--- config.mk ---
export PLATFORM = ihp-sg13g2
export DESIGN_NAME = uart_tx_core_flat
export DESIGN_NICKNAME = d
export VERILOG_FILES = /design/src/rtl/uart_tx_if.sv /design/src/rtl/uart_tx_core.sv /design/src/flat_wrapper.sv
export SDC_FILE = /design/constraint.sdc
export NUM_CORES = 1
export LEC_CHECK = 0
export BUFFER_PORTS_ARGS = -buffer_cell sg13g2_buf_2
export CORE_AREA = 20 20 108 111
export DETAILED_ROUTE_END_ITERATION = 6
export DIE_AREA = 0 0 128 131
export PLACE_DENSITY = 0.9
export SLEW_MARGIN = 20
export SYNTH_ARGS = -nofsm -noshare
export SYNTH_HDL_FRONTEND = slang
export SYNTH_SLANG_ARGS = --single-unit
--- constraint.sdc ---
create_clock -name clk -period 4.4 [get_ports clk]
set_input_delay 0.44 -clock clk [delete_from_list [all_inputs] [get_ports clk]]
set_output_delay 0.44 -clock clk [all_outputs]
set_load 0.02 [all_outputs]
--- src/rtl/uart_tx_if.sv ---
// Character handshake and serial-line bundle between a UART TX client and uart_tx_core.
interface uart_tx_if #(
  parameter int BP_W = 14
);
  logic            tx_valid;
  logic            tx_ready;
  logic [7:0]      tx_data;
  logic [3:0]      data_size;
  logic [BP_W-1:0] bit_period;
  logic            tx_out;
  logic            tx_busy;
  logic            tx_done;

  modport master (
    output tx_valid, tx_data, data_size, bit_period,
    input  tx_ready, tx_out, tx_busy, tx_done
  );

  modport slave (
    input  tx_valid, tx_data, data_size, bit_period,
    output tx_ready, tx_out, tx_busy, tx_done
  );
endinterface

--- src/rtl/uart_tx_core.sv ---
// UART transmitter: start bit, 5/7/8 data bits LSB first, one stop bit, programmable bit period.
//  state   | meaning
//  S_IDLE  | line high, ready for a character
//  S_START | driving the start bit (0)
//  S_DATA  | shifting data bits out LSB first
//  S_STOP  | driving the stop bit (1)
module uart_tx_core #(
  parameter int BP_W = 14
) (
  input  logic    clk,
  input  logic    rst,
  uart_tx_if.slave bus
);
  localparam logic [1:0] S_IDLE  = 2'd0;
  localparam logic [1:0] S_START = 2'd1;
  localparam logic [1:0] S_DATA  = 2'd2;
  localparam logic [1:0] S_STOP  = 2'd3;

  logic [1:0]      state;
  logic [BP_W-1:0] period_q;
  logic [BP_W-1:0] bit_tmr;
  logic [3:0]      size_q;
  logic [3:0]      bit_cnt;
  logic [7:0]      shreg;
  logic            tx_out_q;
  logic            done_q;

  logic [3:0]      eff_size;
  logic [BP_W-1:0] eff_period;
  logic            tmr_tc;
  logic            accept;

  always_comb begin
    case (bus.data_size)
      4'd5:    eff_size = 4'd5;
      4'd7:    eff_size = 4'd7;
      default: eff_size = 4'd8;
    endcase
    eff_period = (bus.bit_period < BP_W'(2)) ? BP_W'(2) : bus.bit_period;
    tmr_tc     = (bit_tmr == period_q - BP_W'(1));
    accept     = bus.tx_valid && (state == S_IDLE);
  end

  always_ff @(posedge clk or posedge rst) begin
    if (rst) begin
      state    <= S_IDLE;
      period_q <= '0;
      bit_tmr  <= '0;
      size_q   <= '0;
      bit_cnt  <= '0;
      shreg    <= '0;
      tx_out_q <= 1'b1;
      done_q   <= 1'b0;
    end else begin
      done_q <= 1'b0;
      case (state)
        S_IDLE: begin
          if (accept) begin
            state    <= S_START;
            shreg    <= bus.tx_data;
            size_q   <= eff_size;
            period_q <= eff_period;
            bit_tmr  <= '0;
            bit_cnt  <= '0;
            tx_out_q <= 1'b0;
          end
        end
        S_START: begin
          if (tmr_tc) begin
            state    <= S_DATA;
            bit_tmr  <= '0;
            bit_cnt  <= '0;
            tx_out_q <= shreg[0];
            shreg    <= shreg >> 1;
          end else begin
            bit_tmr <= bit_tmr + BP_W'(1);
          end
        end
        S_DATA: begin
          if (tmr_tc) begin
            bit_tmr <= '0;
            if (bit_cnt == size_q - 4'd1) begin
              state    <= S_STOP;
              tx_out_q <= 1'b1;
            end else begin
              bit_cnt  <= bit_cnt + 4'd1;
              tx_out_q <= shreg[0];
              shreg    <= shreg >> 1;
            end
          end else begin
            bit_tmr <= bit_tmr + BP_W'(1);
          end
        end
        S_STOP: begin
          if (tmr_tc) begin
            state    <= S_IDLE;
            bit_tmr  <= '0;
            done_q   <= 1'b1;
            tx_out_q <= 1'b1;
          end else begin
            bit_tmr <= bit_tmr + BP_W'(1);
          end
        end
        default: state <= S_IDLE;
      endcase
    end
  end

  assign bus.tx_out   = tx_out_q;
  assign bus.tx_busy  = (state != S_IDLE);
  assign bus.tx_ready = (state == S_IDLE);
  assign bus.tx_done  = done_q;
endmodule

--- src/flat_wrapper.sv ---
// flat-port wrapper written by rule: the top's interface ports become plain ports
module uart_tx_core_flat 
#(
  parameter int BP_W = 14
)
  (clk, rst, bus_tx_valid, bus_tx_data, bus_data_size, bus_bit_period, bus_tx_ready, bus_tx_out, bus_tx_busy, bus_tx_done);
  uart_tx_if #(.BP_W(BP_W)) bus_i ();
  input  logic clk;
  input  logic rst;
  input wire logic [$bits(bus_i.tx_valid)-1:0] bus_tx_valid;
  input wire logic [$bits(bus_i.tx_data)-1:0] bus_tx_data;
  input wire logic [$bits(bus_i.data_size)-1:0] bus_data_size;
  input wire logic [$bits(bus_i.bit_period)-1:0] bus_bit_period;
  output wire logic [$bits(bus_i.tx_ready)-1:0] bus_tx_ready;
  output wire logic [$bits(bus_i.tx_out)-1:0] bus_tx_out;
  output wire logic [$bits(bus_i.tx_busy)-1:0] bus_tx_busy;
  output wire logic [$bits(bus_i.tx_done)-1:0] bus_tx_done;
  assign bus_i.tx_valid = bus_tx_valid;
  assign bus_i.tx_data = bus_tx_data;
  assign bus_i.data_size = bus_data_size;
  assign bus_i.bit_period = bus_bit_period;
  assign bus_tx_ready = bus_i.tx_ready;
  assign bus_tx_out = bus_i.tx_out;
  assign bus_tx_busy = bus_i.tx_busy;
  assign bus_tx_done = bus_i.tx_done;
  uart_tx_core #(.BP_W(BP_W)) u_core (.clk(clk), .rst(rst), .bus(bus_i));
endmodule
=== Word-level counts from Yosys, hierarchy flattened ===
Index checks and enable logic that the tools add are counted.

* Register bits after elaboration: 48
* Bits of input ports: 29
* Output and inout port bits: 4
* Logic and storage cells: 64

* Add/subtract/negate cells: 4
* $lt $le $gt $ge: 1
* Eq/ne operators: 13
* Multiplexer cells: 29
* Reductions and logical operators: 9

{| class="wikitable"
|+ Operators with widths
! operator !! count
|-
| $mux 14 || 3
|-
| $mux 8 || 4
|-
| $pmux 14 s2 || 1
|-
| $pmux 8 s3 || 1
|-
| $mux 4 || 4
|-
| $add 14x1->14 const B || 1
|-
| $eq 14x14->1 || 1
|-
| $lt 14x2->1 const B || 1
|-
| $sub 14x1->14 const B || 1
|-
| $pmux 4 s3 || 1
|-
| $mux 2 || 5
|-
| $ne 2x1->1 const B || 5
|-
| $reduce_and 5->1 || 2
|-
| $eq 4x3->1 const B || 2
|-
| $pmux 2 s4 || 1
|-
| $pmux 4 s2 || 1
|-
| $mux 1 || 7
|-
| $add 4x1->4 const B || 1
|-
| $eq 2x2->1 const B || 2
|-
| $eq 4x4->1 || 1
|-
| $pmux 1 s4 || 1
|-
| $reduce_and 4->1 || 1
|-
| $sub 4x1->4 const B || 1
|-
| $reduce_bool 3->1 || 1
|-
| other kinds (7) || 7
|}

=== Longest topological paths before layout ===
Gate-level depths: netlist of run 1.

* Word-level depth: 5
* Gate-level depth with buffers: 8
* Mapped depth without buffers: 7

=== Least setup slack after synthesis of run 1 ===
No wires, ideal clock.

* Path type: reg-to-reg
* Start: register u_core.period_q[1]
* End: register u_core.shreg[6]
* Setup time: 0.122 ns
* Arrival: 1.505 ns
* Required time: 4.278 ns
* Path slack: 2.773 ns
* Cell stages (with the launch flop): 8
* Buffers on the path: 0
* Period minus slack after synthesis: 1.627 ns
* Cells stage by stage: dfrbpq_1 -> nor3_2 -> nand4_1 -> nor2b_1 -> a221oi_1 -> nand4_1 -> a21oi_2 -> mux2_1

* Word-level cells in the longest chain between the ends: 4
* Elaborated cells between the ends (all ways): 5
* Classes of those cells: add/sub (1); eq/ne (3); reduce/logical (1)

{| class="wikitable"
|+ RTL lines
! what !! RTL line !! text
|-
| start, declared || uart_tx_core.sv:20 || <nowiki>logic [BP_W-1:0] period_q;</nowiki>
|-
| start signal, assigned || uart_tx_core.sv:62 || <nowiki>period_q <= eff_period;</nowiki>
|-
| $sub 14x1->14 (*) || uart_tx_core.sv:40 || <nowiki>tmr_tc = (bit_tmr == period_q - BP_W'(1));</nowiki>
|-
| $eq 14x14->1 (*) || uart_tx_core.sv:40 ||
|-
| $ne 2x1->1 (no line) || -- ||
|-
| $reduce_and 5->1 (no line) (*) || -- ||
|-
| end signal, assigned || uart_tx_core.sv:60 || <nowiki>shreg <= bus.tx_data;</nowiki>
|-
| end signal, assigned || uart_tx_core.sv:74 || <nowiki>shreg <= shreg >> 1;</nowiki>
|-
| end signal, assigned || uart_tx_core.sv:88 || <nowiki>shreg <= shreg >> 1;</nowiki>
|-
| end, declared || uart_tx_core.sv:24 || <nowiki>logic [7:0] shreg;</nowiki>
|}

Every way passes the cells marked *; elsewhere a longest branch is shown, timed or not.
A chain may end at the register's enable or synchronous reset.

=== Worst setup path in the final report of run 1 ===
* Start: register u_core.period_q[0]
* End: register u_core.shreg[3]

Same word-level chain as after synthesis.

==> impl_metrics.py, run 1 <==
metrics = {
    "status": {
        "status": "finished, final reports clean",
    },
    "floorplan": {
        "start_util": 0.6234,
        "fp-row-count": 23,
        "die_h_um": 131,
        "taps": 0,
        "core_area_um2": 7637,
        "pin_count": 33,
        "die_x_um": 128,
        "die-area_um2": 16770,
    },
    "setup_path": {
        "crit_cells": 9,
        "crit_arrival_ns": 2.11,
        "critPathMaxFanout": 8,
        "critical_path.cell_chain": "nor3_2 -> buf_1 -> and2_1 -> nand4_1 -> a221oi_1 -> nand4_1 -> a21oi_2 -> buf_1 -> mux2_1",
        "r2r_cells": 9,
        "crit_path_max_incr_delay_ns": 0.25,
        "crit_path_top_delay_cell": "a221oi_1",
        "end_kind": "flip-flop",
        "worstSetupPathType": "reg -> reg",
        "ff2ff_setup_slack_ns": 2.40,
        "cp_num_buf_inv": 2,
        "start_kind": "flip-flop",
        "path_delay_family": "simple AND/OR/NAND/NOR gates",
        "worstPathRequired_ns": 4.51,
    },
    "synthesis": {
        "syn_inst": 280,
        "syn_area_um2": 4761,
        "yosysSeqAreaShare": 0.4836,
        "ys_ff_latch": 47,
        "avgSynthCellArea_um2": 17.00,
        "synth.area.top_cells": "dfrbpq_1 48%, mux2_1 9.1%, xnor2_1 4.6%",
        "synth.largest_area_cell": "dfrbpq_1",
        "syn-num-nets": 309,
        "ys_warn_count": 1,
        "ys_types": 29,
        "yosysTopAreaCellShare": 0.4836,
    },
    "place": {
        "dp_hpwl_um": 6690,
        "numPortBuffers": 32,
        "gp_congestion": 0.5049,
        "dp.cells": 320,
    },
    "cts": {
        "cts_num_sinks": 47,
        "cts_hold_buf": 0,
        "clk_root_buffer_cell": "buf_4",
        "post_cts_resized": 0,
        "cts_max_level": 3,
        "cts_setup_buffers": 0,
        "cts_made_buffers": 9,
        "tritoncts": "done",
        "clk_pin_slew_ns": 0.05,
        "clk_path_buf_depth": 2,
        "insertion_delay_ns": 0.23,
    },
    "global_route": {
        "antenna_found_initial": 0,
        "grt_pass1_wl_um": 13540,
        "grt_usage": 0.07161,
        "grt_overflow": 0,
        "grt_max_degree": 9,
        "grt_pass1_vias": 2206,
    },
    "power": {
        "powerDensity_nw_per_um2": 142.0,
        "p_leak_uw": 0.1741,
        "peakVddDrop_v": 0.001224,
    },
    "timing": {
        "fin_crit_sh": 0.4553,
        "hold_viol": 0,
        "drv_fanout": 0,
        "clock_skew_ns": 0.005578,
        "fmax_mhz": 499.2,
        "slew_headroom": 0.8230,
        "fin_tns_setup_ns": 0,
        "setup_viol": 0,
        "slew_viol_final": 0,
        "finalCriticalPeriod_ns": 2.003,
        "worst_pin_slew_ns": 0.4437,
        "rsz0062_at_grt": "false",
    },
    "route": {
        "firstDrtPassIters": 4,
        "remaining_drc_errors": 0,
        "drt_iter0_markers": 148,
        "antenna_left": 0,
        "via_per_inst": 6.509,
        "routed_wl_um": 8326,
        "wl_per_cell_um": 25.23,
        "vias": 2148,
    },
    "finish": {
        "final_cells": 330,
        "antenna_cells": 0,
        "drive_gt1_frac": 0.1333,
        "area_growth_pct": 10.18,
        "fin_nets": 360,
    },
    "run": {
        "drv_cap": 0,
    },
    "hold_path": {
        "hp-class": "reg -> reg",
        "min_delay_path_depth": 2,
    },
}
final timing paths:
| kind | startpoint | endpoint |
|---|---|---|
| worst max-delay path | u_core.period_q[0] | u_core.shreg[3] |
| worst min-delay path | u_core.size_q[3] | u_core.size_q[3] |
| worst max register to register | u_core.period_q[0] | u_core.shreg[3] |
| worst min register to register | u_core.size_q[3] | u_core.size_q[3] |
| max in group asynchronous | rst | u_core.bus.tx_done |
| min in group asynchronous | rst | u_core.period_q[4] |
cell families after synthesis:
| kind of cell | Yosys count | share of synthesized area |
|---|---|---|
| AO/OA/AOI/OAI | 33 | 0.07275 |
| XOR/XNOR | 25 | 0.07622 |
| buffers and inverters | 28 | 0.03430 |
| multiplexers | 24 | 0.09147 |
| AND/OR/NAND/NOR | 123 | 0.2416 |
| flip-flops | 47 | 0.4836 |
Yosys cell counts (all sizes together):
master	number
dfrbpq	47
a221oi	2
o21ai	11
nand3b	3
nor2b	10
nand3	10
or4	2
nand2	19
nor3	15
a21oi	9
nand2b	2
and2	7
buf	6
a21o	6
nand4	18
nor2	24
mux2	24
xnor2	15
a22oi	5
or3	2
or2	1
and4	3
xor2	10
nor4	5
inv	22
and3	2
layer usage:
metal / GRT usage / up-vias / routed length, µm
Metal1: - / 1116 / -
Metal2: 0.1815 / 971 / 4250
Metal3: 0.1119 / 59 / 3707
Metal4: 0 / 2 / 361
Metal5: 0 / - / 7
tightest hold or removal path, stage by stage, from the launching register on:
cell      delay [ns]
dfrbpq_1        0.19
inv_1           0.04
a21oi_1         0.05
through the flow:
stage          setup slack (ns)  utilization  instance area, µm²  hold slack [ns]  total power (µW)
2_1_floorplan             2.773            -                4761           0.2768             573.9
3_3_place_gp              2.568       0.6690                5109           0.2901             585.6
3_5_place_dp              2.429       0.6690                5109           0.2923             586.2
4_1_cts                   2.409       0.6869                5245           0.3060             747.2
5_1_grt                   2.246       0.6869                5245           0.3162             762.9
6_report                  2.397       0.6869                5245           0.3024             744.6
cell type report:
cell class	count	area (µm²)
Clock buffer	9	130.6
Clock inverter	1	5.443
Fill cell	370	2391
Inverter	22	119.8
Multi-Input combinational cell	205	2295
Sequential cell	47	2302
Timing Repair Buffer	46	391.9
flip-flops by register name, summed over array words and instances, names as in the netlist:
name and cells:
u_core.bit_tmr 14, u_core.period_q 14, u_core.shreg 8, u_core.bit_cnt 4, u_core.size_q 3, u_core.state 2
u_core.bus.tx_done 1, u_core.bus.tx_out 1
layout by cell type (no fill, tap or decap), types with 11 or more instances in the layout:
cell and count:
buf_2 32, dfrbpq_1 47, nand2_1 19, inv_1 23, xnor2_1 15, buf_1 14
mux2_1 24, nor3_1 14, o21ai_1 11, nor2_1 24, nand4_1 18
power by group:
| group | switching, µW | internal [µW] |
|---|---|---|
| Sequential | 0.226 | 560 |
| Combinational | 10.2 | 8.41 |
| Clock | 89.7 | 75.9 |
No activity file was read; power rests on OpenSTA's default activity.
==> inputs of run 2 (changes only) <==
- ABC_AREA: not set -> 1
- CORE_AREA: 20 20 108 111 -> 20 20 113 116
- DIE_AREA: 0 0 128 131 -> 0 0 133 136
- PLACE_DENSITY: 0.9 -> 0.85
- clock period: 4.4 -> 2.02 ns (I/O delays scaled with it)
==> run 2 against run 1 <==
Sequential share of layout area shrank 2.7 points; maximum frequency grew 6.1%; critical path depth grew 7; worst setup slack lost 2.3 ns; synthesized cell count grew 28%; clock-buffer cell count is the same; synthesized area grew 3.8%; combinational power grew to 9.8 times the previous value; global-route usage shrank 0.20 points; sequential power grew 140%; via count grew 16%; utilization shrank 2.0 points.
==> impl_metrics.py, run 2 <==
metrics = {
    "cts": {
        "insertion_delay_ns": 0.23,
        "clk_pin_slew_ns": 0.05,
        "clk_root_buffer_cell": "buf_4",
        "clk_path_buf_depth": 2,
        "cts_max_level": 3,
        "cts_num_sinks": 47,
        "cts_made_buffers": 9,
        "tritoncts": "done",
    },
    "place": {
        "dp_hpwl_um": 7055,
        "gp_congestion": 0.5019,
        "placed_cell_area_um2": 5329,
        "dp.cells": 403,
        "numPortBuffers": 32,
    },
    "timing": {
        "slew_headroom": 0.8698,
        "fmax_mhz": 529.5,
        "finalCriticalPeriod_ns": 1.888,
        "hold_slack_ns": 0.1404,
        "drv_fanout": 0,
        "worst_pin_slew_ns": 0.3265,
        "slew_viol_final": 0,
        "clock_skew_ns": 0.007631,
        "hold_viol": 0,
        "fin_crit_sh": 0.9349,
        "setup_viol": 0,
    },
    "finish": {
        "seq_area_um2": 2310,
        "area_growth_pct": 13.28,
        "final_cell_mix": "95 x nand2_1, 45 x inv_1, 43 x dfrbpq_1, 38 x nor2_1, 35 x buf_2",
        "antenna_cells": 0,
        "top_regs": "u_core.bit_tmr x14, u_core.period_q x14, u_core.shreg x8",
        "n_fill_cell": 447,
        "drive_gt1_frac": 0.1533,
        "final_common_cell": "nand2_1",
        "final_cells": 424,
        "multi_input_area_um2": 2326,
        "design_area_um2": 5601,
        "fin_nets": 454,
    },
    "global_route": {
        "antenna_found_initial": 0,
        "grt_max_degree": 9,
        "grt_pass1_vias": 2424,
        "grt_pass1_wl_um": 14100,
        "grt_overflow": 0,
        "grt_usage": 0.06966,
    },
    "synthesis": {
        "ys_warn_count": 1,
        "yosysSeqAreaShare": 0.4657,
        "synth.largest_area_cell": "dfrbpq_1",
        "synth.area.top_cells": "dfrbpq_1 47%, nand2_1 14%, nor2_1 5.9%",
        "syn_inst": 357,
        "avgSynthCellArea_um2": 13.85,
        "yosysMostFrequentCell": "nand2_1",
        "syn-num-nets": 386,
        "yosysTopAreaCellShare": 0.4657,
        "dominantRegCellSynth": "dfrbpq_1",
        "synth_common_cells": "96 x nand2_1, 47 x dfrbpq_1, 44 x inv_1",
        "ys_ff_latch": 47,
        "ys_types": 28,
        "syn_area_um2": 4944,
    },
    "setup_path": {
        "cp_num_buf_inv": 1,
        "cp_common_cell": "nand2_1",
        "end_kind": "flip-flop",
        "ff2ff_setup_slack_ns": 0.13,
        "critPathMaxFanout": 5,
        "r2r_cells": 16,
        "crit_path_max_incr_delay_ns": 0.21,
        "worstSetupPathType": "reg -> reg",
        "critical_path.cell_chain": "nor2_2 -> nand3_1 -> nor3_2 -> nand3_1 -> nor2_1 -> nand2b_1 -> nand2_1 -> nand2_1 -> xnor2_1 -> nor2b_1 -> nand3_1 -> buf_2 -> nand2_1 -> nand2_1 -> nand2_1 -> nand2_1",
        "r2r-end": "u_core.bus.tx_out",
        "start_kind": "flip-flop",
        "rr_startpoint": "u_core.period_q[0]",
        "crit_arrival_ns": 2.00,
        "worstPathRequired_ns": 2.13,
        "crit_path_top_delay_cell": "dfrbpq_2",
        "path_delay_family": "simple AND/OR/NAND/NOR gates",
    },
    "route": {
        "wl_per_cell_um": 21.09,
        "remaining_drc_errors": 0,
        "antenna_left": 0,
        "vias": 2489,
        "routed_wl_um": 8941,
        "drt_iter0_markers": 209,
        "firstDrtPassIters": 4,
        "via_per_inst": 5.870,
    },
    "floorplan": {
        "die_x_um": 133,
        "taps": 0,
        "fp-row-count": 24,
        "die_h_um": 136,
        "die-area_um2": 18090,
        "pin_count": 33,
        "start_util": 0.5883,
        "core_area_um2": 8404,
    },
    "power": {
        "power_uw": 1913,
        "p_sw_uw": 329.3,
        "combPwrFrac": 0.095,
        "p_int_uw": 1583,
        "power.share.clock": 0.191,
        "peakVddDrop_v": 0.008843,
        "p_sw_frac": 0.1722,
        "powerDensity_nw_per_um2": 341.5,
        "p_leak_uw": 0.1982,
        "power_frac_seq": 0.714,
    },
    "run": {
        "drv_cap": 0,
    },
    "hold_path": {
        "hp-class": "in -> reg",
        "min_delay_path_depth": 3,
        "hp-start": "bus_data_size[1]",
        "holdPathEnd": "u_core.size_q[1]",
    },
    "status": {
        "status": "finished, final reports clean",
    },
}
-- run 2: changes by cell type after synthesis, sizes merged, moves of 7 or more --
| cell | change |
|---|---|
| inv | +23 |
| nand3 | +18 |
| mux2 | -16 |
| and2 | -7 |
| nor2 | +17 |
| nand4 | -13 |
| xor2 | -7 |
| nand2 | +79 |
-- run 2: how the worst max path moves through the flow --
| stage | slack, ns | from | to | cells after the start |
|---|---|---|---|---|
| after floorplan | 0.20 | u_core.state[0] | u_core.bit_tmr[13] | 17 |
| after global placement | 0.15 | u_core.period_q[0] | u_core.shreg[7] | 14 |
| after detailed placement | 0.05 | u_core.period_q[0] | u_core.bit_cnt[2] | 14 |
| after CTS | 0.01 | u_core.period_q[0] | u_core.shreg[7] | 15 |
| after global routing | -0.02 | u_core.state[1] | u_core.bit_tmr[13] | 17 |
| final | 0.13 | u_core.period_q[0] | u_core.bus.tx_out | 16 |
-- run 2: power by group through the flow --
stage	sequential, µW	clock, µW	combinational [µW]
global placement	1380	0	166
finish	1370	365	182
CTS	1360	373	175
floorplan	1370	0	130
detailed placement	1380	0	174
global route	1370	402	204
-- run 2: layout make-up --
type                    instances  share of cell area
flip-flops and latches         47              0.4124
clock buffers                   9             0.02332
multi-input cells             257              0.4153
repair buffers                 65              0.1040
inverters                      45             0.04406
clock inverters                 1           0.0009718
-- run 2: per-layer routing --
metal | wire, µm | part of all wire | up-vias | GRT usage
Metal3 | 3503 | 0.39 | 78 | 0.09800
Metal5 | 0 | 0 | - | 0
Metal1 | - | - | 1313 | -
Metal4 | 492 | 0.055 | 0 | 0
Metal2 | 4945 | 0.55 | 1098 | 0.1947
-- run 2: metrics by stage --
stage	util	setup TNS (ns)	setup WS, ns
finish	0.6665	0	0.1315
floorplan	-	0	0.1970
global placement	0.6341	0	0.1509
global route	0.6665	-0.01824	-0.01824
CTS	0.6503	0	0.01368
detailed placement	0.6341	0	0.04935
-- run 2: worst register-to-register path, stage delays in order, from the launching register on --
cell and delay (ns):
dfrbpq_2 0.21, nor2_2 0.08, nand3_1 0.12, nor3_2 0.14
nand3_1 0.19, nor2_1 0.09, nand2b_1 0.11, nand2_1 0.05
nand2_1 0.06, xnor2_1 0.11, nor2b_1 0.13, nand3_1 0.14
buf_2 0.12, nand2_1 0.07, nand2_1 0.07, nand2_1 0.04
nand2_1 0.05
-- run 2: logic make-up after synthesis --
family,after synthesis,synth area share
mux,8,0.02936
xor+xnor,16,0.04697
buf+inv,53,0.06679
compound gates,30,0.05834
flops,47,0.4657
simple gates,203,0.3328
-- run 2: what timing repair did --
item	4_1_cts	5_1_grt
gates resized for setup	0	13
setup endpoints to repair	0	15
setup buffers	0	11
hold buffers	0	0
==> inputs of run 3 (changes only) <==
- CORE_AREA: 20 20 113 116 -> 20 20 150 153
- DIE_AREA: 0 0 133 136 -> 0 0 170 173
- PLACE_DENSITY: 0.85 -> 0.5
==> run 3 against run 2 <==
Combinational power is essentially flat; worst setup slack lost 0.044 ns; final cell count increased by 0.94%; maximum frequency fell by 2.3%; critical path depth shrank 2; largest cell class unchanged; largest power group unchanged.
==> impl_metrics.py, run 3 (synthesis results as in run 2) <==
metrics = {
    "place": {
        "dp_hpwl_um": 7307,
        "place_ws_ns": 0.08076,
        "numPortBuffers": 32,
        "gp_congestion": 0.4988,
    },
    "timing": {
        "slew_viol_final": 0,
        "finalCriticalPeriod_ns": 1.933,
        "rsz0062_at_grt": "true",
        "fin_tns_setup_ns": 0,
        "slew_headroom": 0.8850,
        "drv_fanout": 0,
        "hold_viol": 0,
        "worst_slack_ns": 0.08739,
        "worst_pin_slew_ns": 0.2884,
        "setup_viol": 0,
        "clock_skew_ns": 0.005518,
        "fin_crit_sh": 0.9567,
        "fmax_mhz": 517.4,
    },
    "cts": {
        "clk_root_buffer_cell": "buf_4",
        "clk_path_buf_depth": 2,
        "insertion_delay_ns": 0.23,
        "cts_num_sinks": 47,
        "cts_max_level": 3,
        "cts_made_buffers": 9,
        "clk_pin_slew_ns": 0.05,
        "tritoncts": "done",
    },
    "setup_path": {
        "critPathMaxFanout": 5,
        "critical_path.cell_chain": "nor2_2 -> nand3_1 -> nor3_2 -> nand3_1 -> nor3_2 -> buf_1 -> nand2_2 -> nand2_2 -> xnor2_1 -> nor2b_1 -> nand3_1 -> a21oi_2 -> buf_2 -> nor3_1",
        "path_delay_family": "simple AND/OR/NAND/NOR gates",
        "end_kind": "flip-flop",
        "r2r-end": "u_core.bit_tmr[5]",
        "ff2ff_setup_slack_ns": 0.09,
        "crit_arrival_ns": 2.05,
        "worstSetupPathType": "reg -> reg",
        "crit_path_top_delay_cell": "dfrbpq_2",
        "rr_startpoint": "u_core.period_q[1]",
        "r2r_cells": 14,
        "cp_common_cell": "nand3_1",
        "crit_path_max_incr_delay_ns": 0.20,
        "start_kind": "flip-flop",
        "worstPathRequired_ns": 2.13,
        "cp_num_buf_inv": 2,
    },
    "route": {
        "antenna_left": 0,
        "routed-wl-metal4_um": 68,
        "routed_wl_um": 9095,
        "via_per_inst": 5.526,
        "remaining_drc_errors": 0,
        "wl_metal2_um": 4848,
        "vias": 2365,
        "wl_per_cell_um": 21.25,
        "drt_iter0_markers": 86,
        "firstDrtPassIters": 4,
        "route.metal3.wl_um": 4177,
    },
    "power": {
        "powerDensity_nw_per_um2": 338.7,
        "power_uw": 1921,
        "p_leak_uw": 0.7025,
        "peakVddDrop_v": 0.005848,
    },
    "floorplan": {
        "die_h_um": 173,
        "die-area_um2": 29410,
        "pin_count": 33,
        "die_x_um": 170,
        "start_util": 0.2968,
        "taps": 0,
        "core_area_um2": 16660,
        "fp-row-count": 34,
    },
    "finish": {
        "area_growth_pct": 14.75,
        "fin_nets": 458,
        "top_regs": "u_core.bit_tmr x14, u_core.period_q x14, u_core.shreg x8",
        "antenna_cells": 0,
        "drive_gt1_frac": 0.1706,
        "final_cell_mix": "91 x nand2_1, 43 x inv_1, 43 x dfrbpq_1, 37 x nor2_1, 34 x buf_2",
        "final_common_cell": "nand2_1",
        "n_fill_cell": 1133,
    },
    "hold_path": {
        "hp-start": "bus_data_size[1]",
        "hp-class": "in -> reg",
        "min_delay_path_depth": 3,
        "holdPathEnd": "u_core.size_q[1]",
    },
    "global_route": {
        "grt_usage": 0.04408,
        "grt_pass1_vias": 2440,
        "antenna_found_initial": 0,
        "grt_pass1_wl_um": 14680,
        "grt_max_degree": 9,
        "grt_overflow": 0,
    },
    "run": {
        "drv_cap": 0,
    },
    "status": {
        "status": "finished, final reports clean",
    },
}
==> run 3: cell type report <==
cell class | count | area [µm²] | share of cell area
Timing Repair Buffer | 69 | 626.0 | 0.1103
Multi-Input combinational cell | 257 | 2351 | 0.4145
Clock inverter | 1 | 5.443 | 0.0009594
Clock buffer | 9 | 130.6 | 0.02303
Inverter | 45 | 250.4 | 0.04413
Sequential cell | 47 | 2310 | 0.4071
==> run 3: worst max-delay path by stage <==
stage,startpoint,endpoint,slack [ns],cells past startpoint
2_1_floorplan,u_core.state[0],u_core.bit_tmr[13],0.20,17
3_3_place_gp,u_core.state[0],u_core.bit_tmr[13],0.10,17
3_5_place_dp,u_core.state[0],u_core.bit_tmr[13],0.08,17
4_1_cts,u_core.state[0],u_core.bit_tmr[13],0.06,17
5_1_grt,u_core.period_q[1],u_core.bit_cnt[3],-0.02,18
6_report,u_core.period_q[1],u_core.bit_tmr[5],0.09,14
==> run 3: metal layers <==
metal,vias to the layer above,GRT usage,part of all wire
Metal1,1319,-,-
Metal2,1033,0.1060,0.53
Metal3,13,0.07357,0.46
Metal4,0,0,0.0075
Metal5,-,0,0
==> run 3: report_power, final <==
group	total (µW)	internal [µW]	switching, µW
Combinational	182	94.7	87.1
Clock	372	166	206
Sequential	1370	1320	42.5
==> run 3: repair_timing <==
action	4_1_cts	5_1_grt
gates resized for setup	0	22
setup buffers	0	11
hold buffers	0	0
setup endpoints to repair	0	23
==> run 3: worst min-delay path, stage by stage <==
cell and delay [ns]:
buf_2 0.06, nand2_1 0.04, o21ai_1 0.04
==> run 3: through the flow <==
| stage | hold WS, ns | util | cell area (µm²) | instances |
|---|---|---|---|---|
| global placement | 0.2762 | 0.3219 | 5362 | 407 |
| CTS | 0.1290 | 0.3301 | 5498 | 417 |
| global route | 0.1191 | 0.3406 | 5674 | 428 |
| finish | 0.1415 | 0.3406 | 5674 | 428 |
| detailed placement | 0.2816 | 0.3219 | 5362 | 407 |
| floorplan | 0.2651 | - | 4944 | 357 |
